Note: the PDK is modified. The flow below ran on ASAP7 with modified .lib files, in which the cells' delays, pin capacitances and power were randomly rescaled. The results are therefore not those of the original ASAP7. The other PDK files (.lef, .gds, wire RC) are unchanged.

File: src/rtl/serial_frame_ctrl_if.sv
// Bus between the serial frame controller and its datapath neighbours.
// The master side is the controller itself.
interface serial_frame_ctrl_if;
  logic       clk_en;
  logic       serin;
  logic       port_sh_en;
  logic       num_sh_en;
  logic       ld_cnt;
  logic       cnt_en;
  logic [1:0] port;
  logic [3:0] num_data;
  logic [3:0] p_out;
  logic [3:0] p_valid;
  logic       busy;
  logic       done;

  modport master (
    input  clk_en, serin,
    output port_sh_en, num_sh_en, ld_cnt, cnt_en,
    output port, num_data, p_out, p_valid, busy, done
  );

  modport slave (
    output clk_en, serin,
    input  port_sh_en, num_sh_en, ld_cnt, cnt_en,
    input  port, num_data, p_out, p_valid, busy, done
  );
endinterface

File: src/rtl/serial_frame_ctrl.sv
// Serial demux control: detects a start bit, captures a 2-bit port and 4-bit
// count, then routes the following data bits to the selected output port.
module serial_frame_ctrl (
  input  logic                clk,
  input  logic                rst,
  serial_frame_ctrl_if.master bus
);
  localparam int unsigned PORT_W = 2;
  localparam int unsigned NUM_W  = 4;
  localparam int unsigned HDR_W  = 3;

  typedef enum logic [2:0] {IDLE, PORT, NUM, DATA, DONE} state_t;

  state_t             state;
  logic [HDR_W-1:0]   hdr_cnt;
  logic [NUM_W-1:0]   data_cnt;
  logic [PORT_W-1:0]  port_q;
  logic [NUM_W-1:0]   num_q;
  logic [NUM_W-1:0]   num_next;
  logic               hdr_last;

  assign num_next = {num_q[NUM_W-2:0], bus.serin};

  // The header counter ends a field after PORT_W port bits or NUM_W count bits.
  always_comb begin
    hdr_last = 1'b0;
    if (state == PORT) hdr_last = (hdr_cnt == HDR_W'(PORT_W - 1));
    if (state == NUM)  hdr_last = (hdr_cnt == HDR_W'(NUM_W - 1));
  end

  // Frame sequencing; every register holds while clk_en is low.
  always_ff @(posedge clk or negedge rst) begin
    if (!rst) begin
      state    <= IDLE;
      hdr_cnt  <= '0;
      data_cnt <= '0;
      port_q   <= '0;
      num_q    <= '0;
    end else if (bus.clk_en) begin
      case (state)
        IDLE: begin
          hdr_cnt <= '0;
          if (!bus.serin) state <= PORT;
        end
        PORT: begin
          port_q <= {port_q[0], bus.serin};
          if (hdr_last) begin
            hdr_cnt <= '0;
            state   <= NUM;
          end else begin
            hdr_cnt <= hdr_cnt + HDR_W'(1);
          end
        end
        NUM: begin
          num_q <= num_next;
          if (hdr_last) begin
            hdr_cnt  <= '0;
            data_cnt <= num_next;
            state    <= (num_next == '0) ? DONE : DATA;
          end else begin
            hdr_cnt <= hdr_cnt + HDR_W'(1);
          end
        end
        DATA: begin
          data_cnt <= data_cnt - NUM_W'(1);
          if (data_cnt == NUM_W'(1)) state <= DONE;
        end
        DONE:    state <= IDLE;
        default: state <= IDLE;
      endcase
    end
  end

  assign bus.port     = port_q;
  assign bus.num_data = num_q;
  assign bus.busy     = (state != IDLE);

  // Strobes and routing are state decodes qualified by clk_en, so a disabled
  // cycle never produces a strobe or a valid bit.
  always_comb begin
    bus.port_sh_en = 1'b0;
    bus.num_sh_en  = 1'b0;
    bus.ld_cnt     = 1'b0;
    bus.cnt_en     = 1'b0;
    bus.done       = 1'b0;
    bus.p_out      = '0;
    bus.p_valid    = '0;
    if (bus.clk_en) begin
      case (state)
        PORT: bus.port_sh_en = 1'b1;
        NUM: begin
          bus.num_sh_en = 1'b1;
          bus.ld_cnt    = hdr_last;
        end
        DATA: begin
          bus.cnt_en          = 1'b1;
          bus.p_valid[port_q] = 1'b1;
          bus.p_out[port_q]   = bus.serin;
        end
        DONE:    bus.done = 1'b1;
        default: ;
      endcase
    end
  end
endmodule
File: src/flat_wrapper.sv
// flat-port wrapper written by rule: the top's interface ports become plain ports
module serial_frame_ctrl_flat 
  (clk, rst, bus_clk_en, bus_serin, bus_port_sh_en, bus_num_sh_en, bus_ld_cnt, bus_cnt_en, bus_port, bus_num_data, bus_p_out, bus_p_valid, bus_busy, bus_done);
  serial_frame_ctrl_if bus_i ();
  input  logic clk;
  input  logic rst;
  input wire logic [$bits(bus_i.clk_en)-1:0] bus_clk_en;
  input wire logic [$bits(bus_i.serin)-1:0] bus_serin;
  output wire logic [$bits(bus_i.port_sh_en)-1:0] bus_port_sh_en;
  output wire logic [$bits(bus_i.num_sh_en)-1:0] bus_num_sh_en;
  output wire logic [$bits(bus_i.ld_cnt)-1:0] bus_ld_cnt;
  output wire logic [$bits(bus_i.cnt_en)-1:0] bus_cnt_en;
  output wire logic [$bits(bus_i.port)-1:0] bus_port;
  output wire logic [$bits(bus_i.num_data)-1:0] bus_num_data;
  output wire logic [$bits(bus_i.p_out)-1:0] bus_p_out;
  output wire logic [$bits(bus_i.p_valid)-1:0] bus_p_valid;
  output wire logic [$bits(bus_i.busy)-1:0] bus_busy;
  output wire logic [$bits(bus_i.done)-1:0] bus_done;
  assign bus_i.clk_en = bus_clk_en;
  assign bus_i.serin = bus_serin;
  assign bus_port_sh_en = bus_i.port_sh_en;
  assign bus_num_sh_en = bus_i.num_sh_en;
  assign bus_ld_cnt = bus_i.ld_cnt;
  assign bus_cnt_en = bus_i.cnt_en;
  assign bus_port = bus_i.port;
  assign bus_num_data = bus_i.num_data;
  assign bus_p_out = bus_i.p_out;
  assign bus_p_valid = bus_i.p_valid;
  assign bus_busy = bus_i.busy;
  assign bus_done = bus_i.done;
  serial_frame_ctrl u_core (.clk(clk), .rst(rst), .bus(bus_i));
endmodule
File: config.mk
export PLATFORM = asap7
export DESIGN_NAME = serial_frame_ctrl_flat
export DESIGN_NICKNAME = d
export VERILOG_FILES = /design/src/rtl/serial_frame_ctrl_if.sv /design/src/rtl/serial_frame_ctrl.sv /design/src/flat_wrapper.sv
export SDC_FILE = /design/constraint.sdc
export NUM_CORES = 1
export LEC_CHECK = 0
export BUFFER_PORTS_ARGS = -buffer_cell BUFx2_ASAP7_75t_R
export CAP_MARGIN = 20
export CORE_UTILIZATION = 25
export CORNER = TC
export CTS_CLUSTER_DIAMETER = 8
export DETAILED_ROUTE_END_ITERATION = 16
export PLACE_DENSITY_LB_ADDON = 0.3
export RECOVER_POWER = 100
export SLEW_MARGIN = 20
export SYNTH_ARGS = -nofsm -noshare
export SYNTH_HDL_FRONTEND = slang
export SYNTH_SLANG_ARGS = --single-unit
export TC_NLDM_LIB_FILES = /design/modified/asap7sc7p5t_AO_RVT_TT_nldm_211120.lib /design/modified/asap7sc7p5t_INVBUF_RVT_TT_nldm_220122.lib /design/modified/asap7sc7p5t_OA_RVT_TT_nldm_211120.lib /design/modified/asap7sc7p5t_SIMPLE_RVT_TT_nldm_211120.lib /design/modified/asap7sc7p5t_SEQ_RVT_TT_nldm_220123.lib
File: constraint.sdc
# times in ps, capacitances in fF
create_clock -name clk -period 270 [get_ports clk]
set_clock_uncertainty 15 [all_clocks]
set_input_delay 27 -clock clk [delete_from_list [all_inputs] [get_ports clk]]
set_output_delay 27 -clock clk [all_outputs]
set_load 10 [all_outputs]
File: asap7_excerpts/config.mk
# Some lines of asap7/config.mk
# A value set with ?= is a default, which the design's own settings replace.
export DONT_USE_CELLS          = *x1p*_ASAP7* *xp*_ASAP7*
export DONT_USE_CELLS          += SDF* ICG*
export IO_PLACER_H             ?= M4
export IO_PLACER_V             ?= M5
export PLACE_DENSITY ?= 0.60
export MIN_ROUTING_LAYER       ?= M2
export MIN_CLK_ROUTING_LAYER   ?= M4
export MAX_ROUTING_LAYER       ?= M7
File: asap7_excerpts/tech.lef
# Some lines of asap7/lef/asap7_tech_1x_201209.lef
LAYER M1
  TYPE ROUTING ;
  DIRECTION VERTICAL ;
  PITCH 0.036 ;
  WIDTH 0.018 ;
END M1
LAYER M2
  TYPE ROUTING ;
  DIRECTION HORIZONTAL ;
  WIDTH 0.018 ;
  PITCH 0.045 0.036 ;
END M2
LAYER M3
  TYPE ROUTING ;
  DIRECTION VERTICAL ;
  PITCH 0.036 ;
  WIDTH 0.018 ;
END M3
LAYER M4
  TYPE ROUTING ;
  DIRECTION HORIZONTAL ;
  PITCH 0.048 ;
  WIDTH 0.024 ;
END M4
LAYER M5
  TYPE ROUTING ;
  DIRECTION VERTICAL ;
  PITCH 0.048 ;
  WIDTH 0.024 ;
END M5
LAYER M6
  TYPE ROUTING ;
  DIRECTION HORIZONTAL ;
  PITCH 0.064 ;
  WIDTH 0.032 ;
END M6
LAYER M7
  TYPE ROUTING ;
  DIRECTION VERTICAL ;
  PITCH 0.064 ;
  WIDTH 0.032 ;
  TYPE ROUTING ;
  DIRECTION VERTICAL ;
END M7
# Some lines of asap7/lef/asap7sc7p5t_28_R_1x_220121a.lef
SITE asap7sc7p5t
  CLASS CORE ;
  SIZE 0.054 BY 0.270 ;
END asap7sc7p5t
File: asap7_excerpts/setRC.tcl
# Some lines of asap7/setRC.tcl
# Resistance in kohm and capacitance in fF, per um of wire. Final timing uses extracted values instead.
set_layer_rc -layer M2 -resistance 4.62311E-02 -capacitance 1.84542E-01
set_layer_rc -layer M3 -resistance 3.63251E-02 -capacitance 1.53955E-01
set_layer_rc -layer M4 -resistance 2.03083E-02 -capacitance 1.89434E-01
set_layer_rc -layer M5 -resistance 1.93005E-02 -capacitance 1.71593E-01
set_layer_rc -layer M6 -resistance 1.18619E-02 -capacitance 1.76146E-01
set_layer_rc -layer M7 -resistance 1.25311E-02 -capacitance 1.47030E-01
set_wire_rc -signal -resistance 3.23151E-02 -capacitance 1.73323E-01
set_wire_rc -clock -resistance 5.13971E-02 -capacitance 1.44549E-01
File: asap7_excerpts/modified/cells.lib
/* Modified .lib (not the original ASAP7 values) */
/* Excerpt of the modified library that the flow read. It holds, for a selection of cell families,
   the type with the most instances after synthesis of run 1. It also covers part of the worst setup
   path after layout of run 1. Delay tables are given for some arcs of that path, cut to the rows
   and columns near its slews and loads. The other tables are samples, cut to their first index
   points. Units and nominal conditions, the same in each file, are given once. Everything else is
   left out. */
/* /design/modified/asap7sc7p5t_AO_RVT_TT_nldm_211120.lib (modified) */
library (asap7sc7p5t_AO_RVT_TT_nldm_211120) {
  delay_model : table_lookup;
  capacitive_load_unit (1,ff);
  leakage_power_unit : "1pW";
  time_unit : "1ps";
  voltage_unit : "1V";
  nom_voltage : 0.7;
  lu_table_template (delay_template_7x7_x1) {
    variable_1 : input_net_transition;
    variable_2 : total_output_net_capacitance;
  }
  power_lut_template (power_template_7x7_x1) {
    variable_1 : input_transition_time;
    variable_2 : total_output_net_capacitance;
  }
  cell (AO21x1_ASAP7_75t_R) {
    area : 0.08748;
    leakage_power () {
      value : 140.746;
    }
    pin (Y) {
      direction : output;
      function : "(A1 * A2) + (B)";
      timing () {
        related_pin : "A1";
        timing_sense : positive_unate;
        timing_type : combinational;
        cell_rise (delay_template_7x7_x1) {
          index_1 ("5, 10");
          index_2 ("0.72, 1.44");
          values ( \
            "12.1165, 14.4947", \
            "12.9216, 15.2986" \
          );
        }
      }
      internal_power () {
        related_pin : "B";
        when : "(!A1 * !A2)";
        rise_power (power_template_7x7_x1) {
          index_1 ("5, 10, 20");
          index_2 ("0.72, 1.44, 2.88");
          values ( \
            "0.0667075, 0.0693832, 0.0715737", \
            "0.0639619, 0.0664864, 0.0687575", \
            "0.0612718, 0.0633994, 0.0662653" \
          );
        }
      }
    }
    pin (A1) {
      direction : input;
      capacitance : 0.622748;
    }
    pin (A2) {
      direction : input;
      capacitance : 0.638422;
    }
    pin (B) {
      direction : input;
      capacitance : 0.639225;
    }
  }
}
/* /design/modified/asap7sc7p5t_INVBUF_RVT_TT_nldm_220122.lib (modified) */
library (asap7sc7p5t_INVBUF_RVT_TT_nldm_211120) {
  lu_table_template (delay_template_7x7_x1) {
    variable_1 : input_net_transition;
    variable_2 : total_output_net_capacitance;
  }
  cell (BUFx2_ASAP7_75t_R) {
    area : 0.0729;
    leakage_power () {
      value : 156.89;
    }
    pin (Y) {
      direction : output;
      function : "A";
    }
    pin (A) {
      direction : input;
      capacitance : 0.582364;
    }
  }
  cell (BUFx3_ASAP7_75t_R) {
    area : 0.08748;
    pin (Y) {
      direction : output;
      function : "A";
      timing () {
        related_pin : "A";
        timing_sense : positive_unate;
        timing_type : combinational;
        cell_rise (delay_template_7x7_x1) {
          index_1 ("20, 40, 80");
          index_2 ("1.44, 2.88");
          values ( \
            "15.2995, 17.078", \
            "19.2203, 21.0517", \
            "24.5125, 26.4436" \
          );
        }
        cell_fall (delay_template_7x7_x1) {
          index_1 ("10, 20, 40");
          index_2 ("1.44, 2.88, 5.76");
          values ( \
            "13.7497, 15.4248, 18.2427", \
            "16.5169, 18.1773, 20.9796", \
            "21.1715, 22.9182, 25.8134" \
          );
        }
      }
    }
    pin (A) {
      direction : input;
      capacitance : 0.686253;
    }
  }
  cell (INVx1_ASAP7_75t_R) {
    area : 0.04374;
    leakage_power () {
      value : 67.018;
    }
    pin (Y) {
      direction : output;
      function : "!A";
    }
    pin (A) {
      direction : input;
      capacitance : 0.483544;
    }
  }
  cell (INVx4_ASAP7_75t_R) {
    area : 0.08748;
    pin (Y) {
      direction : output;
      function : "!A";
      timing () {
        related_pin : "A";
        timing_sense : negative_unate;
        timing_type : combinational;
        cell_rise (delay_template_7x7_x1) {
          index_1 ("5, 10");
          index_2 ("2.88, 5.76, 11.52");
          values ( \
            "4.98106, 7.21404, 11.643", \
            "6.36232, 8.58998, 12.9569" \
          );
        }
      }
    }
    pin (A) {
      direction : input;
      capacitance : 1.82243;
    }
  }
}
/* /design/modified/asap7sc7p5t_OA_RVT_TT_nldm_211120.lib (modified) */
library (asap7sc7p5t_OA_RVT_TT_nldm_211120) {
  lu_table_template (delay_template_7x7_x1) {
    variable_1 : input_net_transition;
    variable_2 : total_output_net_capacitance;
  }
  cell (OA21x2_ASAP7_75t_R) {
    area : 0.10206;
    leakage_power () {
      value : 224.056;
    }
    pin (Y) {
      direction : output;
      function : "(A1 * B) + (A2 * B)";
      timing () {
        related_pin : "A1";
        timing_sense : positive_unate;
        timing_type : combinational;
        cell_rise (delay_template_7x7_x1) {
          index_1 ("5, 10, 20");
          index_2 ("1.44, 2.88, 5.76");
          values ( \
            "17.2486, 20.2644, 25.4988", \
            "18.4923, 21.5061, 26.734", \
            "21.1993, 24.1673, 29.4044" \
          );
        }
      }
    }
    pin (A1) {
      direction : input;
      capacitance : 0.427107;
    }
    pin (A2) {
      direction : input;
      capacitance : 0.450366;
    }
    pin (B) {
      direction : input;
      capacitance : 0.440944;
    }
  }
}
/* /design/modified/asap7sc7p5t_SIMPLE_RVT_TT_nldm_211120.lib (modified) */
library (asap7sc7p5t_SIMPLE_RVT_TT_nldm_211120) {
  lu_table_template (delay_template_7x7_x1) {
    variable_1 : input_net_transition;
    variable_2 : total_output_net_capacitance;
  }
  power_lut_template (power_template_7x7_x1) {
    variable_1 : input_transition_time;
    variable_2 : total_output_net_capacitance;
  }
  cell (AND3x1_ASAP7_75t_R) {
    area : 0.08748;
    leakage_power () {
      value : 90.684;
    }
    pin (Y) {
      direction : output;
      function : "(A * B * C)";
      internal_power () {
        related_pin : "C";
        rise_power (power_template_7x7_x1) {
          index_1 ("5, 10");
          index_2 ("0.72, 1.44, 2.88");
          values ( \
            "0.0509594, 0.0531823, 0.0555716", \
            "0.0492836, 0.0514047, 0.0538083" \
          );
        }
      }
    }
    pin (A) {
      direction : input;
      capacitance : 0.53078;
    }
    pin (B) {
      direction : input;
      capacitance : 0.497714;
    }
    pin (C) {
      direction : input;
      capacitance : 0.497061;
    }
  }
  cell (AND4x2_ASAP7_75t_R) {
    area : 0.11664;
    pin (Y) {
      direction : output;
      function : "(A * B * C * D)";
      timing () {
        related_pin : "A";
        timing_sense : positive_unate;
        timing_type : combinational;
        cell_rise (delay_template_7x7_x1) {
          index_1 ("5, 10, 20");
          index_2 ("1.44, 2.88");
          values ( \
            "42.6153, 48.7231", \
            "43.9215, 50.1082", \
            "47.2438, 53.4145" \
          );
        }
      }
    }
    pin (A) {
      direction : input;
      capacitance : 0.534692;
    }
    pin (B) {
      direction : input;
      capacitance : 0.496039;
    }
    pin (C) {
      direction : input;
      capacitance : 0.493815;
    }
    pin (D) {
      direction : input;
      capacitance : 0.509234;
    }
  }
  cell (NAND2x1_ASAP7_75t_R) {
    area : 0.08748;
    leakage_power () {
      value : 96.7096;
    }
    pin (Y) {
      direction : output;
      function : "(!A) + (!B)";
      timing () {
        related_pin : "A";
        timing_sense : negative_unate;
        timing_type : combinational;
        cell_rise (delay_template_7x7_x1) {
          index_1 ("5, 10");
          index_2 ("0.72, 1.44, 2.88");
          values ( \
            "14.4242, 18.5444, 26.5807", \
            "16.8086, 21.0641, 29.0735" \
          );
        }
      }
    }
    pin (A) {
      direction : input;
      capacitance : 1.11891;
    }
    pin (B) {
      direction : input;
      capacitance : 1.11907;
    }
  }
  cell (NOR2x1_ASAP7_75t_R) {
    area : 0.08748;
    leakage_power () {
      value : 105.04;
    }
    pin (Y) {
      direction : output;
      function : "(!A * !B)";
      timing () {
        related_pin : "A";
        timing_sense : negative_unate;
        timing_type : combinational;
        cell_rise (delay_template_7x7_x1) {
          index_1 ("5, 10, 20");
          index_2 ("0.72, 1.44, 2.88");
          values ( \
            "11.3953, 14.84, 21.6263", \
            "13.2414, 16.7134, 23.5349", \
            "16.1725, 20.0359, 26.894" \
          );
        }
      }
    }
    pin (A) {
      direction : input;
      capacitance : 0.811102;
    }
    pin (B) {
      direction : input;
      capacitance : 0.823916;
    }
  }
  cell (OR3x1_ASAP7_75t_R) {
    area : 0.08748;
    leakage_power () {
      value : 143.24;
    }
    pin (Y) {
      direction : output;
      function : "(A) + (B) + (C)";
    }
    pin (A) {
      direction : input;
      capacitance : 0.556018;
    }
    pin (B) {
      direction : input;
      capacitance : 0.519878;
    }
    pin (C) {
      direction : input;
      capacitance : 0.520147;
    }
  }
  cell (OR4x1_ASAP7_75t_R) {
    area : 0.10206;
    pin (Y) {
      direction : output;
      function : "(A) + (B) + (C) + (D)";
      timing () {
        related_pin : "A";
        timing_sense : positive_unate;
        timing_type : combinational;
        cell_fall (delay_template_7x7_x1) {
          index_1 ("5, 10, 20");
          index_2 ("1.44, 2.88");
          values ( \
            "39.0677, 46.2382", \
            "39.9094, 47.1149", \
            "42.4591, 49.6361" \
          );
        }
      }
    }
    pin (A) {
      direction : input;
      capacitance : 0.560404;
    }
    pin (B) {
      direction : input;
      capacitance : 0.518744;
    }
    pin (C) {
      direction : input;
      capacitance : 0.51491;
    }
    pin (D) {
      direction : input;
      capacitance : 0.533198;
    }
  }
  cell (TIEHIx1_ASAP7_75t_R) {
    area : 0.04374;
    leakage_power () {
      value : 0.955748;
    }
    pin (H) {
      direction : output;
      function : "1";
    }
  }
  cell (XNOR2x1_ASAP7_75t_R) {
    area : 0.17496;
    leakage_power () {
      value : 306.699;
    }
    pin (Y) {
      direction : output;
      function : "(A * B) + (!A * !B)";
      timing () {
        related_pin : "A";
        timing_sense : positive_unate;
        timing_type : combinational;
        when : "B";
        cell_rise (delay_template_7x7_x1) {
          index_1 ("5, 10");
          index_2 ("0.72, 1.44");
          values ( \
            "23.063, 25.6629", \
            "24.7806, 27.2661" \
          );
        }
      }
    }
    pin (A) {
      direction : input;
      capacitance : 1.26123;
    }
    pin (B) {
      direction : input;
      capacitance : 1.25857;
    }
  }
}
/* /design/modified/asap7sc7p5t_SEQ_RVT_TT_nldm_220123.lib (modified) */
library (asap7sc7p5t_SEQ_RVT_TT_nldm_220123) {
  lu_table_template (delay_template_7x7) {
    variable_1 : input_net_transition;
    variable_2 : total_output_net_capacitance;
  }
  power_lut_template (passive_power_template_7x1) {
    variable_1 : input_transition_time;
  }
  cell (DFFASRHQNx1_ASAP7_75t_R) {
    area : 0.37908;
    leakage_power () {
      value : 337.609;
    }
    pin (QN) {
      direction : output;
      function : "IQN";
      timing () {
        related_pin : "CLK";
        timing_sense : non_unate;
        timing_type : rising_edge;
        cell_rise (delay_template_7x7) {
          index_1 ("20, 40, 80");
          index_2 ("0.72, 1.44, 2.88");
          values ( \
            "69.894, 76.3447, 86.9164", \
            "76.812, 83.2431, 93.8283", \
            "86.601, 93.0422, 103.627" \
          );
        }
      }
    }
    pin (CLK) {
      direction : input;
      capacitance : 0.541592;
      internal_power () {
        when : "(!D * !RESETN * !SETN * !QN)";
        rise_power (passive_power_template_7x1) {
          index_1 ("5, 10, 20");
          values ( \
            "0.237642, 0.235056, 0.230713" \
          );
        }
      }
    }
    pin (D) {
      direction : input;
      capacitance : 0.657164;
    }
    pin (RESETN) {
      direction : input;
      capacitance : 0.865554;
    }
    pin (SETN) {
      direction : input;
      capacitance : 1.26296;
    }
    ff (IQN,IQNN) {
      clear : "!SETN";
      clocked_on : "CLK";
      next_state : "!D";
      preset : "!RESETN";
    }
  }
}
The following results are with the modified .lib, not the original.
# After elaboration in Yosys (flattened, before gate mapping)
# Index checks and enable logic that the tools add are counted.
[totals]
ff_bits = 16
latch_bits = 0
mem_bits_rw = 0
mem_bits_ro = 0
in_bits = 4
out_inout_bits = 20
word_cells = 61
memories = 0
[op_classes]
add_sub_neg = 2
multipliers = 0
n_div = 0
magnitude_cmp = 2
n_eq_ne = 11
shift = 0
n_mux = 28
bitwise = 1
n_reduce_logical = 12
[ops]
columns = ["operator", "n"]
rows = [
  ["2-to-1 mux 4 bit", 5],
  ["2-to-1 mux 3 bit", 6],
  ["2-to-1 mux 1 bit", 13],
  ["case mux 3 bit (4 select lines)", 1],
  ["== test 3 x 2 -> 1 bit (second input constant)", 3],
  ["case mux 4 bit (2 select lines)", 1],
  ["== test 3 x 1 -> 1 bit (second input constant)", 2],
  ["!= test 2 x 1 -> 1 bit (second input constant)", 3],
  ["case mux 3 bit (2 select lines)", 1],
  ["AND reduction 2 bit", 3],
  ["AND reduction 5 bit", 1],
  ["bitwise AND 4 bit", 1],
  ["== test 4 x 1 -> 1 bit (second input constant)", 1],
  ["zero test 4 bit", 1],
  ["nonzero test 2 bit", 2],
  ["subtractor 4 x 1 -> 4 bit (second input constant)", 1],
  ["adder 3 x 1 -> 3 bit (second input constant)", 1],
  ["== test 3 bit (second input constant)", 1],
  ["zero test 3 bit", 1],
  ["less-than comparator 2 x 3 -> 1 bit (second input constant)", 1],
  ["AND reduction 3 bit", 1],
  ["nonzero test 3 bit", 1],
  ["demux 1 bit (select 2 bit)", 1],
  ["greater-or-equal comparator 2 x 1 -> 1 bit (second input constant)", 1],
  ["other kinds (3)", 3],
]

# Depth between registers and ports, before layout
# Gate-level depths: netlist of run 1.
[depth]
ltp_word = 7
mapped_depth = 6
depth_no_buf = 5

# Least setup slack after synthesis of run 1
# OpenSTA, ideal clock, no wires.
[synth_path]
kind = "flip-flop to output port"
startpoint = "reg u_core.state[0]"
endpoint = "out bus_p_valid[0]"
arrival_time_ps = 263.4
t_required_ps = 228.0
setup_slack_ps = -35.4
stages_incl_launch_ff = 5
path_buffers = 1
cell_sequence = "DFFASRHQNx1 -> BUFx6f -> OR4x1 -> INVx3 -> AND3x1"
[synth_between]
elab_chain_len = 3
[synth_rtl]
columns = ["item", "line", "text"]
rows = [
  ["from (decl)", "serial_frame_ctrl.sv:14", "state_t state;"],
  ["from (signal assigned)", "serial_frame_ctrl.sv:59", "state <= (num_next == '0) ? DONE : DATA;"],
  ["== test 3 x 2 -> 1 bit", "serial_frame_ctrl.sv:89", "case (state)"],
  ["2-to-1 mux 4 bit", "serial_frame_ctrl.sv:89", ""],
  ["2-to-1 mux 4 bit", "serial_frame_ctrl.sv:88", "if (bus.clk_en) begin"],
  ["to (decl)", "flat_wrapper.sv:16", "output wire logic [$bits(bus_i.p_valid)-1:0] bus_p_valid;"],
]
# Every way passes these cells.

# Worst setup path after layout of run 1
[layout_path]
startpoint = "reg u_core.state[2]"
endpoint = "out bus_p_out[2]"
[layout_between]
elab_chain_len = 3
[layout_rtl]
columns = ["item", "line", "text"]
rows = [
  ["== test 3 x 2 -> 1 bit", "serial_frame_ctrl.sv:89", ""],
  ["2-to-1 mux 4 bit", "serial_frame_ctrl.sv:89", ""],
  ["2-to-1 mux 4 bit", "serial_frame_ctrl.sv:88", ""],
  ["to (decl)", "flat_wrapper.sv:15", "output wire logic [$bits(bus_i.p_out)-1:0] bus_p_out;"],
]
# Every way passes these cells.

# Use of the excerpt's cells after synthesis of run 1
[synth_cells_by_type]
columns = ["cell", "n", "area_um2"]
rows = [
  ["DFFASRHQNx1", 16, 6.065],
  ["INVx1", 15, 0.656],
  ["AO21x1", 11, 0.962],
  ["AND3x1", 9, 0.787],
  ["NAND2x1", 8, 0.700],
  ["OA21x2", 7, 0.714],
  ["OR3x1", 7, 0.612],
  ["NOR2x1", 5, 0.437],
  ["BUFx2", 3, 0.219],
  ["AND4x2", 2, 0.233],
  ["OR4x1", 2, 0.204],
  ["XNOR2x1", 1, 0.175],
  ["INVx4", 1, 0.087],
  ["TIEHIx1", 1, 0.044],
  ["other types (18)", 37, 4.112],
  ["all cells", 125, 16.009],
]

# Worst setup path after layout of run 1, arc by arc
# With extracted wires. A load is pins plus wire; the timer also models wire resistance, so a delay can differ from the table's value at that load.
[layout_path_start]
kind = "flip-flop to output port"
launch_clock_arrival_ps = 32.6
[layout_arcs]
columns = ["cell", "pins", "edges", "input_wire_delay_ps", "input_slew_ps", "fanout", "load_cap_fF", "arc_delay_ps", "t_out_ps"]
rows = [
  ["DFFASRHQNx1", "CLK->QN", "rise->rise", 0.0, 21.8, 1, 0.73, 70.5, 103.1],
  ["BUFx3", "A->Y", "rise->rise", 0.1, 23.2, 2, 2.72, 17.4, 120.6],
  ["INVx2", "A->Y", "rise->fall", 0.2, 9.5, 2, 1.39, 5.3, 126.1],
  ["OR4x1", "A->Y", "fall->fall", 0.1, 5.4, 2, 2.38, 43.7, 170.0],
  ["BUFx3", "A->Y", "fall->fall", 0.1, 28.6, 3, 3.24, 20.5, 190.6],
  ["INVx4", "A->Y", "fall->rise", 0.2, 9.5, 5, 3.49, 6.6, 197.4],
  ["AND4x2", "A->Y", "rise->rise", 0.3, 8.1, 1, 1.46, 43.5, 241.1],
  ["BUFx6f", "A->Y", "rise->rise", 0.1, 21.8, 1, 10.16, 18.9, 260.1],
]
[layout_capture]
arrival_time_ps = 261.1
t_required_ps = 228.0
setup_slack_ps = -33.1

The following results are with the modified .lib, not the original.
==> out/qor.yml, run 1 <==
detailed_routing:
  route.antenna.remaining_nets: 0
  route.layer.m2.wl_um: 158
  routed_wirelength_um: 354
  remaining_drc_errors: 0
  dr_wl_m3_um: 165
  num_vias: 1371
  drt_first_iter_violations: 4
  drt_pre_antenna_iters: 3
  viasPerCell: 5.33
  avgRoutedWirePerCell_um: 1.38
  m4RoutedLength_um: 21
logic_synthesis:
  synth_top_cell_area_share_pct: 37.9
  ys.flop_type: "DFFASRHQNx1_ASAP7_75t_R"
  yosys.area.top_type: "DFFASRHQNx1_ASAP7_75t_R"
  synth_async_sr_flop_share_pct: 100
  yosys_warnings: 1
  seq_area_frac_synth_pct: 37.9
  synth.avg_cell_area_um2: 0.128
  ys_types: 32
  post_syn_instances: 125
  synth.top_cells.by_area: "DFFASRHQNx1_ASAP7_75t_R (38%), AO21x1_ASAP7_75t_R (6.0%), AND3x1_ASAP7_75t_R (4.9%)"
  netlist_area_um2: 16.0
  synth-seq-cells: 16
grt:
  grt_pass1_wl_um: 600
  grt_overflow: 0
  track_usage_pct: 4.65
  first_global_vias: 1294
  grt_max_degree: 17
finish:
  antennaDiodeCount: 0
  most_common_cell_after_layout_fill_and_taps_aside: "BUFx3_ASAP7_75t_R"
  final_area_um2: 24.8
  layout_common_cells: "BUFx3_ASAP7_75t_R (30), BUFx2_ASAP7_75t_R (20), DFFASRHQNx1_ASAP7_75t_R (16), TIEHIx1_ASAP7_75t_R (16), INVx1_ASAP7_75t_R (14)"
  layout-drive-gt1-share_pct: 48.2
  fillCellCount: 322
  finish.net_count: 205
  areaGrowthSynthToFinish_pct: 55.2
power:
  total_power_w: 0.000547
  cellPowerDensity_mw_per_mm2: 22000
  lkg_pwr_nw: 25.7
  ir_worst_vdd_uv: 4240
critical_path:
  critical_path.most_common_cell: "BUFx3_ASAP7_75t_R"
  worstSetupPathType: "reg -> out"
  arrival_ps: 261
  regToRegEndpoint: "u_core.state[2]"
  worstSetupEndpointType: "output port"
  critical_path.startpoint_type: "register"
  cpPeakStageDelay_ps: 71
  crit-reg2reg-launch: "u_core.state[0]"
  ff2ff_setup_slack_ps: -0.8
  critPathSlowestCell: "DFFASRHQNx1_ASAP7_75t_R"
  worstPathMaxFanout: 5
  reg2reg_depth: 7
  cp_data_required_time_ps: 228
  worstPathCellList: "BUFx3, INVx2, OR4x1, BUFx3, INVx4, AND4x2, BUFx6f"
floorplan:
  width_of_the_die_um: 10.0
  io-pin-count: 24
  die_y_um: 10.0
  die-area_um2: 100
  std_cell_rows: 29
  initial_core_util_pct: 25.8
  placeableCoreArea_um2: 62.2
placed_design:
  io_buffer_count: 23
  gp_routability_congestion: 0.509
  placed_area_um2: 22.2
  dpl.hpwl_um: 269
clock_network:
  h_tree_depth: 1
  path_clk_slew_ps: 22
  cts_made_buffers: 3
  root_buffer: "BUFx2_ASAP7_75t_R"
  cts_tree: "built"
  clkLatencyLatePin_ps: 33
  clk_path_buf_depth: 2
  clkSinkCount: 16
timing:
  max_freq_mhz: 3300
  max_slew.worst_pin.slew_ps: 63.8
  grt_setup_unrepaired: "yes"
  slew-limit-headroom_pct: 80.1
  setup_slack_ps: -33.1
  layout_worst_path_cycle_share_pct: 112
  period_minus_slack_ps: 303
  setup_viol_count_final: 10
  count_of_final_max_slew_check_failures: 0
  finalHoldViolations: 0
run_status:
  status: "complete, but fails checks"
  failing_checks: "negative setup slack"
job:
  max_cap_violations: 0
worst_hold_path:
  worstHoldPathType: "in -> async"
-- power by group --
part	switching, W	internal [W]	leakage (nW)
clock	0.0000231	0.00000632	0.235
sequential	0.0000215	0.000104	3.26
combinational	0.000262	0.000131	22.2
total	0.000306	0.000241	25.7
-- sequential cells by signal, indices dropped and copies added (netlist names) --
name,count
u_core.state,3
u_core.data_cnt,4
u_core.hdr_cnt,3
u_core.bus.port,2
u_core.bus.num_data,4
-- metrics by stage --
step / setup WS [ps] / util, % / hold slack (ps) / TNS [ps] / instances
after floorplan: -29.3 / - / -14.2 / -128 / 140
after global placement: -0.242 / 35.7 / 10.9 / -0.242 / 243
after detailed placement: -0.832 / 35.7 / 10.6 / -1.29 / 243
after CTS: -38.5 / 38.8 / 0.461 / -252 / 254
after global routing: -41.1 / 40.0 / 1.72 / -298 / 257
final: -33.1 / 40.0 / 0.573 / -194 / 257
-- area by class of cell --
type / count / area, µm² / area share, %
Tie cell: 16 / 0.700 / 2.82
Inverter: 20 / 1.17 / 4.69
Sequential cell: 16 / 6.07 / 24.4
Multi-Input combinational cell: 83 / 8.86 / 35.7
Clock buffer: 3 / 0.219 / 0.880
Timing Repair Buffer: 61 / 6.14 / 24.7
Tap cell: 58 / 1.69 / 6.81
-- kinds of logic after synthesis --
group	count (synthesis)	share of synthesized area, %
compound gates	34	22.4
flops	16	37.9
other cells	1	0.273
simple gates	48	28.3
buf+inv	25	10.0
xor+xnor	1	1.09
-- how the worst max path moves through the flow --
stage                     depth (start not counted)            start      endpoint  slack [ps]
after floorplan                                   4  u_core.state[0]  bus_p_out[0]         -29
after global placement                            6  u_core.state[2]  bus_p_out[1]        -0.2
after detailed placement                          7  u_core.state[2]  bus_p_out[2]        -0.8
after CTS                                         7  u_core.state[2]  bus_p_out[2]         -38
after global routing                              5  u_core.state[0]  bus_p_out[2]         -41
final                                             7  u_core.state[2]  bus_p_out[2]         -33
-- synth_stat cells (3+ instances only) --
cell	n
AND2x2_ASAP7_75t_R	6
AND3x1_ASAP7_75t_R	9
AND4x1_ASAP7_75t_R	3
AO21x1_ASAP7_75t_R	11
AOI21x1_ASAP7_75t_R	3
BUFx2_ASAP7_75t_R	3
DFFASRHQNx1_ASAP7_75t_R	16
INVx1_ASAP7_75t_R	15
NAND2x1_ASAP7_75t_R	8
NOR2x1_ASAP7_75t_R	5
OA21x2_ASAP7_75t_R	7
OAI21x1_ASAP7_75t_R	5
OR3x1_ASAP7_75t_R	7
-- layer usage --
metal,GRT usage (%),up-vias,part of all wire (%)
M1,-,561,-
M6,0,0,0
M2,10.9,750,45
M3,8.61,45,47
M4,2.10,15,5.9
M5,1.07,0,2.3
M7,0,-,0
-- worst max-delay path, delay by kind of cell, from the launching register on --
| kind | cells | cell delay, ps |
|---|---|---|
| flip-flops | 1 | 71 |
| AND/OR/NAND/NOR | 2 | 87 |
| buffers and inverters | 5 | 69 |
-- what timing repair did --
action | CTS | global route
hold endpoints to repair | 16 | 0
endpoints found under the setup margin | 11 | 18
setup buffers | 5 | 3
resized for setup | 38 | 15
pin swaps | 12 | 7
hold buffers | 3 | 0
Note: power is estimated with default switching activity, not from simulation.
==> inputs of run 2 (changes only) <==
Settings changed: CORE_ASPECT_RATIO from default to 1.2, MAX_ROUTING_LAYER from default to M5.
The following results are with the modified .lib, not the original.
==> run 2 against run 1 <==
  * Via count rose by 1.4%
  * Critical endpoint is now bus_p_out[0]
  * Highest routed layer unchanged
  * Global-route usage rose by 1.6 points
  * Sequential share of layout area fell by 0.44 points
  * Register-to-register slack worse by 7 ps
  * The run still ends with negative setup slack unresolved
  * Combinational power barely moved
  * Critical path type unchanged
  * Largest power group unchanged
  * Sequential cell count unchanged
  * Cell count increased by 5.1%
  * Clock-buffer cell count up 1
  * Non-clock buffer count grew 6
==> out/qor.yml, run 2 (synthesis gave the netlist of run 1 again) <==
run_status:
  status: "complete, but fails checks"  # unchanged
  failing_checks: "negative setup slack"  # unchanged
power:
  cellPowerDensity_mw_per_mm2: 21900  # was 22,000 mW/mm²
  share_clk_of_total_power_pct: 6.6  # was 5.4%
  internal-power_w: 0.000243  # was 0.000241 W
  p_comb_share_pct: 70.8  # was 71.7%
  total_power_w: 0.000555  # was 0.000547 W
  ir_worst_vdd_uv: 3510  # was 4240 µV
  lkg_pwr_nw: 25.7  # about the same
  net_switching_power_w: 0.000312  # was 0.000306 W
  sequentialPowerShare_pct: 22.6  # was 23.0%
  switching_share_pct: 56.3  # was 55.9%
grt:
  top_usage_layer: "M2"  # unchanged
  grt_util_m4_pct: 1.63  # was 2.10%
  track_usage_pct: 6.29  # was 4.65%
  grt_overflow: 0  # unchanged
  grt_pass1_wl_um: 609  # was 600 µm
  grtUsagem2_pct: 11.1  # was 10.9%
  grt_max_degree: 17  # unchanged
  first_global_vias: 1337  # was 1,294
  grt_util_m3_pct: 9.25  # was 8.61%
clock_network:
  clkSinkCount: 16  # unchanged
  root_buffer: "BUFx2_ASAP7_75t_R"  # unchanged
  clkLatencyLatePin_ps: 35  # was 33 ps
  cts_tree: "built"  # unchanged
  path_clk_slew_ps: 25  # was 22 ps
  cts_made_buffers: 3  # unchanged
  h_tree_depth: 1  # unchanged
  clk_path_buf_depth: 2  # unchanged
finish:
  layout_common_cells: "BUFx3_ASAP7_75t_R (38), BUFx2_ASAP7_75t_R (21), DFFASRHQNx1_ASAP7_75t_R (16), TIEHIx1_ASAP7_75t_R (16), INVx1_ASAP7_75t_R (14)"  # was BUFx3_ASAP7_75t_R (30), BUFx2_ASAP7_75t_R (20), DFFASRHQNx1_ASAP7_75t_R (16), TIEHIx1_ASAP7_75t_R (16), INVx1_ASAP7_75t_R (14)
  layout-drive-gt1-share_pct: 50.0  # was 48.2%
  antennaDiodeCount: 0  # unchanged
  most_common_cell_after_layout_fill_and_taps_aside: "BUFx3_ASAP7_75t_R"  # unchanged
  finish.net_count: 211  # was 205
  areaGrowthSynthToFinish_pct: 58.0  # was 55.2%
job:
  max_cap_violations: 0  # unchanged
placed_design:
  io_buffer_count: 23  # unchanged
  gp_routability_congestion: 0.527  # was 0.509
  place_worst_setup_slack_ps: 4.82  # was -0.832 ps
  dpl.hpwl_um: 271  # was 269 µm
detailed_routing:
  viasPerCell: 5.15  # was 5.33
  route.antenna.remaining_nets: 0  # unchanged
  routed_wirelength_um: 374  # was 354 µm
  remaining_drc_errors: 0  # unchanged
  avgRoutedWirePerCell_um: 1.39  # was 1.38 µm
  drt_pre_antenna_iters: 2  # was 3
  num_vias: 1390  # was 1,371
  drt_first_iter_violations: 12  # was 4
critical_path:
  reg2reg_depth: 8  # was 7
  cp_data_required_time_ps: 228  # about the same
  regToRegEndpoint: "u_core.state[1]"  # was u_core.state[2]
  arrival_ps: 261  # about the same
  worstSetupEndpointType: "output port"  # unchanged
  crit_path_depth: 6  # was 7
  critical_path.startpoint_type: "register"  # unchanged
  worstSetupPathType: "reg -> out"  # unchanged
  cpPeakStageDelay_ps: 79  # was 71 ps
  worstPathCellList: "INVx1, OR4x1, BUFx3, INVx4, AND4x2, BUFx6f"  # was BUFx3, INVx2, OR4x1, BUFx3, INVx4, AND4x2, BUFx6f
  timing.critical_path.buf_inv: 4  # was 5
  crit-reg2reg-launch: "u_core.state[2]"  # was u_core.state[0]
  worstPathMaxFanout: 4  # was 5
  critPathSlowestCell: "DFFASRHQNx1_ASAP7_75t_R"  # unchanged
  ff2ff_setup_slack_ps: -8  # was -0.8 ps
  kind_of_cell_with_the_highest_combined_delay_on_the_critical_path: "simple AND/OR/NAND/NOR gates"  # unchanged
timing:
  setup_viol_count_final: 12  # was 10
  period_minus_slack_ps: 303  # about the same
  setup_slack_ps: -32.8  # was -33.1 ps
  finalHoldViolations: 0  # unchanged
  max_freq_mhz: 3300  # about the same
  layout_worst_path_cycle_share_pct: 112  # about the same
  count_of_final_max_slew_check_failures: 0  # unchanged
  timing.hold.ws_ps: 2.49  # was 0.573 ps
  slew-limit-headroom_pct: 80.6  # was 80.1%
  max_slew.worst_pin.slew_ps: 62.2  # was 63.8 ps
  grt_setup_unrepaired: "yes"  # unchanged
floorplan:
  initial_core_util_pct: 25.6  # was 25.8%
  io-pin-count: 24  # unchanged
  placeableCoreArea_um2: 62.5  # was 62.2 µm²
  die_y_um: 10.8  # was 10.0 µm
  die-area_um2: 100  # about the same
  width_of_the_die_um: 9.30  # was 10.0 µm
  std_cell_rows: 32  # was 29
worst_hold_path:
  worstHoldPathType: "in -> reg"  # was in -> async
  hold_depth: 3
  hp-start: "bus_serin"
  worst_hold_path_endpoint: "u_core.bus.port[0]"
-- run 2: cell count changes in the layout (fill, tap and decap cells not counted) --
cell,previous run,this run
AND3x2_ASAP7_75t_R,1,0
AND3x4_ASAP7_75t_R,3,4
BUFx12f_ASAP7_75t_R,2,0
BUFx2_ASAP7_75t_R,20,21
BUFx3_ASAP7_75t_R,30,38
BUFx4f_ASAP7_75t_R,0,1
BUFx6f_ASAP7_75t_R,12,11
INVx2_ASAP7_75t_R,1,2
INVx3_ASAP7_75t_R,0,1
INVx4_ASAP7_75t_R,4,2
-- run 2: cell type report --
cell class	instances	area [µm²]
clock buffer	4	0.335
tie	16	0.700
multi-input combinational	83	8.97
fill	327	37.2
inverter	20	1.12
sequential	16	6.07
timing repair buffer	67	6.24
tap	64	1.87
-- run 2: worst max path at each step --
stage / from / end
after floorplan: u_core.state[0] / bus_p_out[0]
after global placement: u_core.state[2] / bus_p_out[0]
after detailed placement: u_core.bus.num_data[1] / u_core.state[2]
after CTS: u_core.state[2] / bus_p_out[0]
after global routing: u_core.state[2] / bus_p_out[0]
final: u_core.state[2] / bus_p_out[0]
-- run 2: power groups by stage --
stage / combinational (W) / sequential, W / clock, W
after global placement: 0.000362 / 0.000127 / 0
after CTS: 0.000390 / 0.000126 / 0.0000379
final: 0.000393 / 0.000125 / 0.0000369
after global routing: 0.000410 / 0.000128 / 0.0000398
after detailed placement: 0.000361 / 0.000127 / 0
after floorplan: 0.000265 / 0.000137 / 0
-- run 2: worst min-delay path: stages --
cell,delay (ps)
BUFx2_ASAP7_75t_R,13
BUFx3_ASAP7_75t_R,18
AO21x1_ASAP7_75t_R,16
-- run 2: repair_timing --
item,in CTS,in global routing
endpoints found under the setup margin,11,20
gates resized for setup,40,7
cloned,0,1
hold buffers,4,0
pin swaps,11,8
setup buffers,9,2
hold endpoints to repair,16,0
-- run 2: metal layers --
| metal | wire length [µm] | vias to the layer above |
|---|---|---|
| M2 | 157 | 748 |
| M1 | - | 574 |
| M3 | 182 | 49 |
| M7 | 0 | - |
| M5 | 12 | 0 |
| M6 | 0 | 0 |
| M4 | 21 | 19 |
-- run 2: stage by stage --
stage / instances / utilization [%] / setup TNS (ps) / area, µm²
final: 270 / 40.5 / -250 / 25.3
after CTS: 268 / 40.1 / -249 / 25.1
after detailed placement: 251 / 36.0 / 0 / 22.5
after floorplan: 140 / - / -128 / 17.0
after global placement: 251 / 36.0 / 0 / 22.5
after global routing: 270 / 40.5 / -403 / 25.3
==> inputs of run 3 (changes only) <==
Settings changed: BUFFER_PORTS_ARGS -buffer_cell BUFx2_ASAP7_75t_R to -buffer_cell BUFx4_ASAP7_75t_R, RECOVER_POWER 100 to 50.
Clock period 270 ps to 390 ps, I/O delays scaled along.
The following results are with the modified .lib, not the original.
==> run 3 against run 2 <==
  * The run now ends clean
  * Die area did not move
  * Hold slack better by 4.1 ps
  * Core utilization down 7.3 points
  * Power shrank 41%
  * Register-to-register slack gained 120 ps
  * Via count decreased by 9.6%
  * Routed wire length is 14% lower
  * Critical path depth unchanged
  * First-iteration DRC count rose to 2.8 times the previous value
  * Design area down 18%
  * Sequential power down 23%
  * Critical path type unchanged
  * Critical endpoint is now bus_p_out[1]
  * Largest power group unchanged
==> out/qor.yml, run 3 (synthesis gave the netlist of run 1 again) <==
run_status:
  status: "completed"  # was complete, but fails checks
detailed_routing:
  routed_wirelength_um: 321  # was 374 µm
  m4RoutedLength_um: 19  # was 21 µm
  avgRoutedWirePerCell_um: 1.40  # was 1.39 µm
  num_vias: 1256  # was 1,390
  dr_wl_m3_um: 156  # was 182 µm
  remaining_drc_errors: 0  # unchanged
  drt_first_iter_violations: 33  # was 12
  route.antenna.remaining_nets: 0  # unchanged
  route.layer.m2.wl_um: 130  # was 157 µm
  drt_pre_antenna_iters: 3  # was 2
  viasPerCell: 5.46  # was 5.15
critical_path:
  ff2ff_setup_slack_ps: 110  # was -8 ps
  kind_of_cell_with_the_highest_combined_delay_on_the_critical_path: "simple AND/OR/NAND/NOR gates"  # unchanged
  crit_path_depth: 6  # unchanged
  crit_path_end: "bus_p_out[1]"  # was bus_p_out[0]
  crit-reg2reg-launch: "u_core.bus.num_data[0]"  # was u_core.state[2]
  critical_path.startpoint: "u_core.state[2]"  # unchanged
  worstPathCellList: "BUFx3, INVx1, OR4x1, NOR2x1, AND3x2, BUFx4"  # was INVx1, OR4x1, BUFx3, INVx4, AND4x2, BUFx6f
  critical_path.startpoint_type: "register"  # unchanged
  worstSetupEndpointType: "output port"  # unchanged
  worstPathMaxFanout: 11  # was 4
  regToRegEndpoint: "u_core.state[2]"  # was u_core.state[1]
  critPathSlowestCell: "DFFASRHQNx1_ASAP7_75t_R"  # unchanged
  cp_data_required_time_ps: 336  # was 228 ps
  reg2reg_depth: 5  # was 8
  arrival_ps: 288  # was 261 ps
  worstSetupPathType: "reg -> out"  # unchanged
  timing.critical_path.buf_inv: 3  # was 4
  cpPeakStageDelay_ps: 71  # was 79 ps
placed_design:
  io_buffer_count: 23  # unchanged
  gp_routability_congestion: 0.537  # was 0.527
  dpl.hpwl_um: 249  # was 271 µm
finish:
  finish.net_count: 172  # was 211
  layout-drive-gt1-share_pct: 33.7  # was 50.0%
  layout_common_cells: "BUFx4_ASAP7_75t_R (19), INVx1_ASAP7_75t_R (17), DFFASRHQNx1_ASAP7_75t_R (16), TIEHIx1_ASAP7_75t_R (16), AO21x1_ASAP7_75t_R (11)"  # was BUFx3_ASAP7_75t_R (38), BUFx2_ASAP7_75t_R (21), DFFASRHQNx1_ASAP7_75t_R (16), TIEHIx1_ASAP7_75t_R (16), INVx1_ASAP7_75t_R (14)
  areaGrowthSynthToFinish_pct: 29.7  # was 58.0%
  fin_util_pct: 33.2  # was 40.5%
  most_common_cell_after_layout_fill_and_taps_aside: "BUFx4_ASAP7_75t_R"  # was BUFx3_ASAP7_75t_R
  antennaDiodeCount: 0  # unchanged
timing:
  count_of_final_max_slew_check_failures: 0  # unchanged
  slew-limit-headroom_pct: 71.4  # was 80.6%
  period_minus_slack_ps: 342
  timing.hold.ws_ps: 6.55  # was 2.49 ps
  layout_worst_path_cycle_share_pct: 87.6
  setup_viol_count_final: 0  # was 12
  setup-tns-final_ps: 0  # was -250 ps
  max_slew.worst_pin.slew_ps: 91.6  # was 62.2 ps
  max_freq_mhz: 2930
  finalHoldViolations: 0  # unchanged
  grt_setup_unrepaired: "no"  # was yes
clock_network:
  postCtsSetupRepairBufs: 0  # was 9
  root_buffer: "BUFx2_ASAP7_75t_R"  # unchanged
  cts_made_buffers: 3  # unchanged
  clkLatencyLatePin_ps: 33  # was 35 ps
  h_tree_depth: 1  # unchanged
  clk_path_buf_depth: 2  # unchanged
  cts_tree: "built"  # unchanged
  clkSinkCount: 16  # unchanged
  path_clk_slew_ps: 23  # was 25 ps
power:
  ir_worst_vdd_uv: 1950  # was 3510 µV
  total_power_w: 0.000327  # was 0.000555 W
  cellPowerDensity_mw_per_mm2: 15800  # was 21,900 mW/mm²
  lkg_pwr_nw: 17.3  # was 25.7 nW
job:
  max_cap_violations: 0  # unchanged
floorplan:
  width_of_the_die_um: 9.30  # unchanged
  die-area_um2: 100  # unchanged
  die_y_um: 10.8  # unchanged
  std_cell_rows: 32  # unchanged
  io-pin-count: 24  # unchanged
  placeableCoreArea_um2: 62.5  # unchanged
  initial_core_util_pct: 25.6  # unchanged
grt:
  grt_pass1_wl_um: 538  # was 609 µm
  grt_max_degree: 17  # unchanged
  track_usage_pct: 5.46  # was 6.29%
  first_global_vias: 1139  # was 1,337
  grt_overflow: 0  # unchanged
worst_hold_path:
  worstHoldPathType: "in -> async"  # was in -> reg
==> run 3: timing repair <==
item,4_1_cts,5_1_grt
hold buffers,2,0
resized for setup,0,0
endpoints found under the hold margin,16,0
==> run 3: final cells by class <==
type / instances / area (µm²)
well taps: 64 / 1.87
tie cells: 16 / 0.700
inverters: 20 / 1.05
repair buffers: 28 / 2.62
clock buffers: 3 / 0.219
fillers: 306 / 41.8
multi-input cells: 83 / 8.24
flip-flops and latches: 16 / 6.07
==> run 3: worst min-delay path by stage <==
stage / slack [ps] / cells after the start / endpoint / from
floorplan: -2 / 0 / u_core.bus.num_data[0] / rst
global placement: 20 / 1 / u_core.bus.num_data[2] / rst
detailed placement: 19 / 1 / u_core.bus.num_data[2] / rst
CTS: 6 / 3 / u_core.bus.num_data[2] / rst
global route: 6 / 2 / u_core.bus.port[0] / bus_serin
finish: 7 / 3 / u_core.bus.num_data[2] / rst
==> run 3: metrics by stage <==
step / instance area [µm²] / setup WS, ps / cells
floorplan: 16.7 / 72.6 / 140
global placement: 20.6 / 91.5 / 225
detailed placement: 20.6 / 89.9 / 225
CTS: 21.0 / 46.6 / 230
global route: 20.8 / 38.7 / 230
finish: 20.8 / 48.2 / 230
==> run 3: worst register-to-register path, delay by kind of cell, from the launching register on <==
| family | cells | stage delay [ps] |
|---|---|---|
| and+or+nand+nor | 3 | 127 |
| DFF | 1 | 99 |
| AOI/OAI and AO/OA | 1 | 9 |
| buffers and inverters | 1 | 10 |
==> run 3: report_power, final <==
group	internal (W)	switching, W
Sequential	0.0000722	0.0000243
Combinational	0.0000589	0.000151
Clock	0.00000437	0.0000160
==> run 3: layer usage <==
metal	share of wire, %	track usage (%)	up-vias
M7	0	-	-
M6	0	-	0
M4	5.9	1.14	19
M2	40	9.60	679
M5	4.4	1.86	0
M1	-	-	495
M3	49	7.90	63
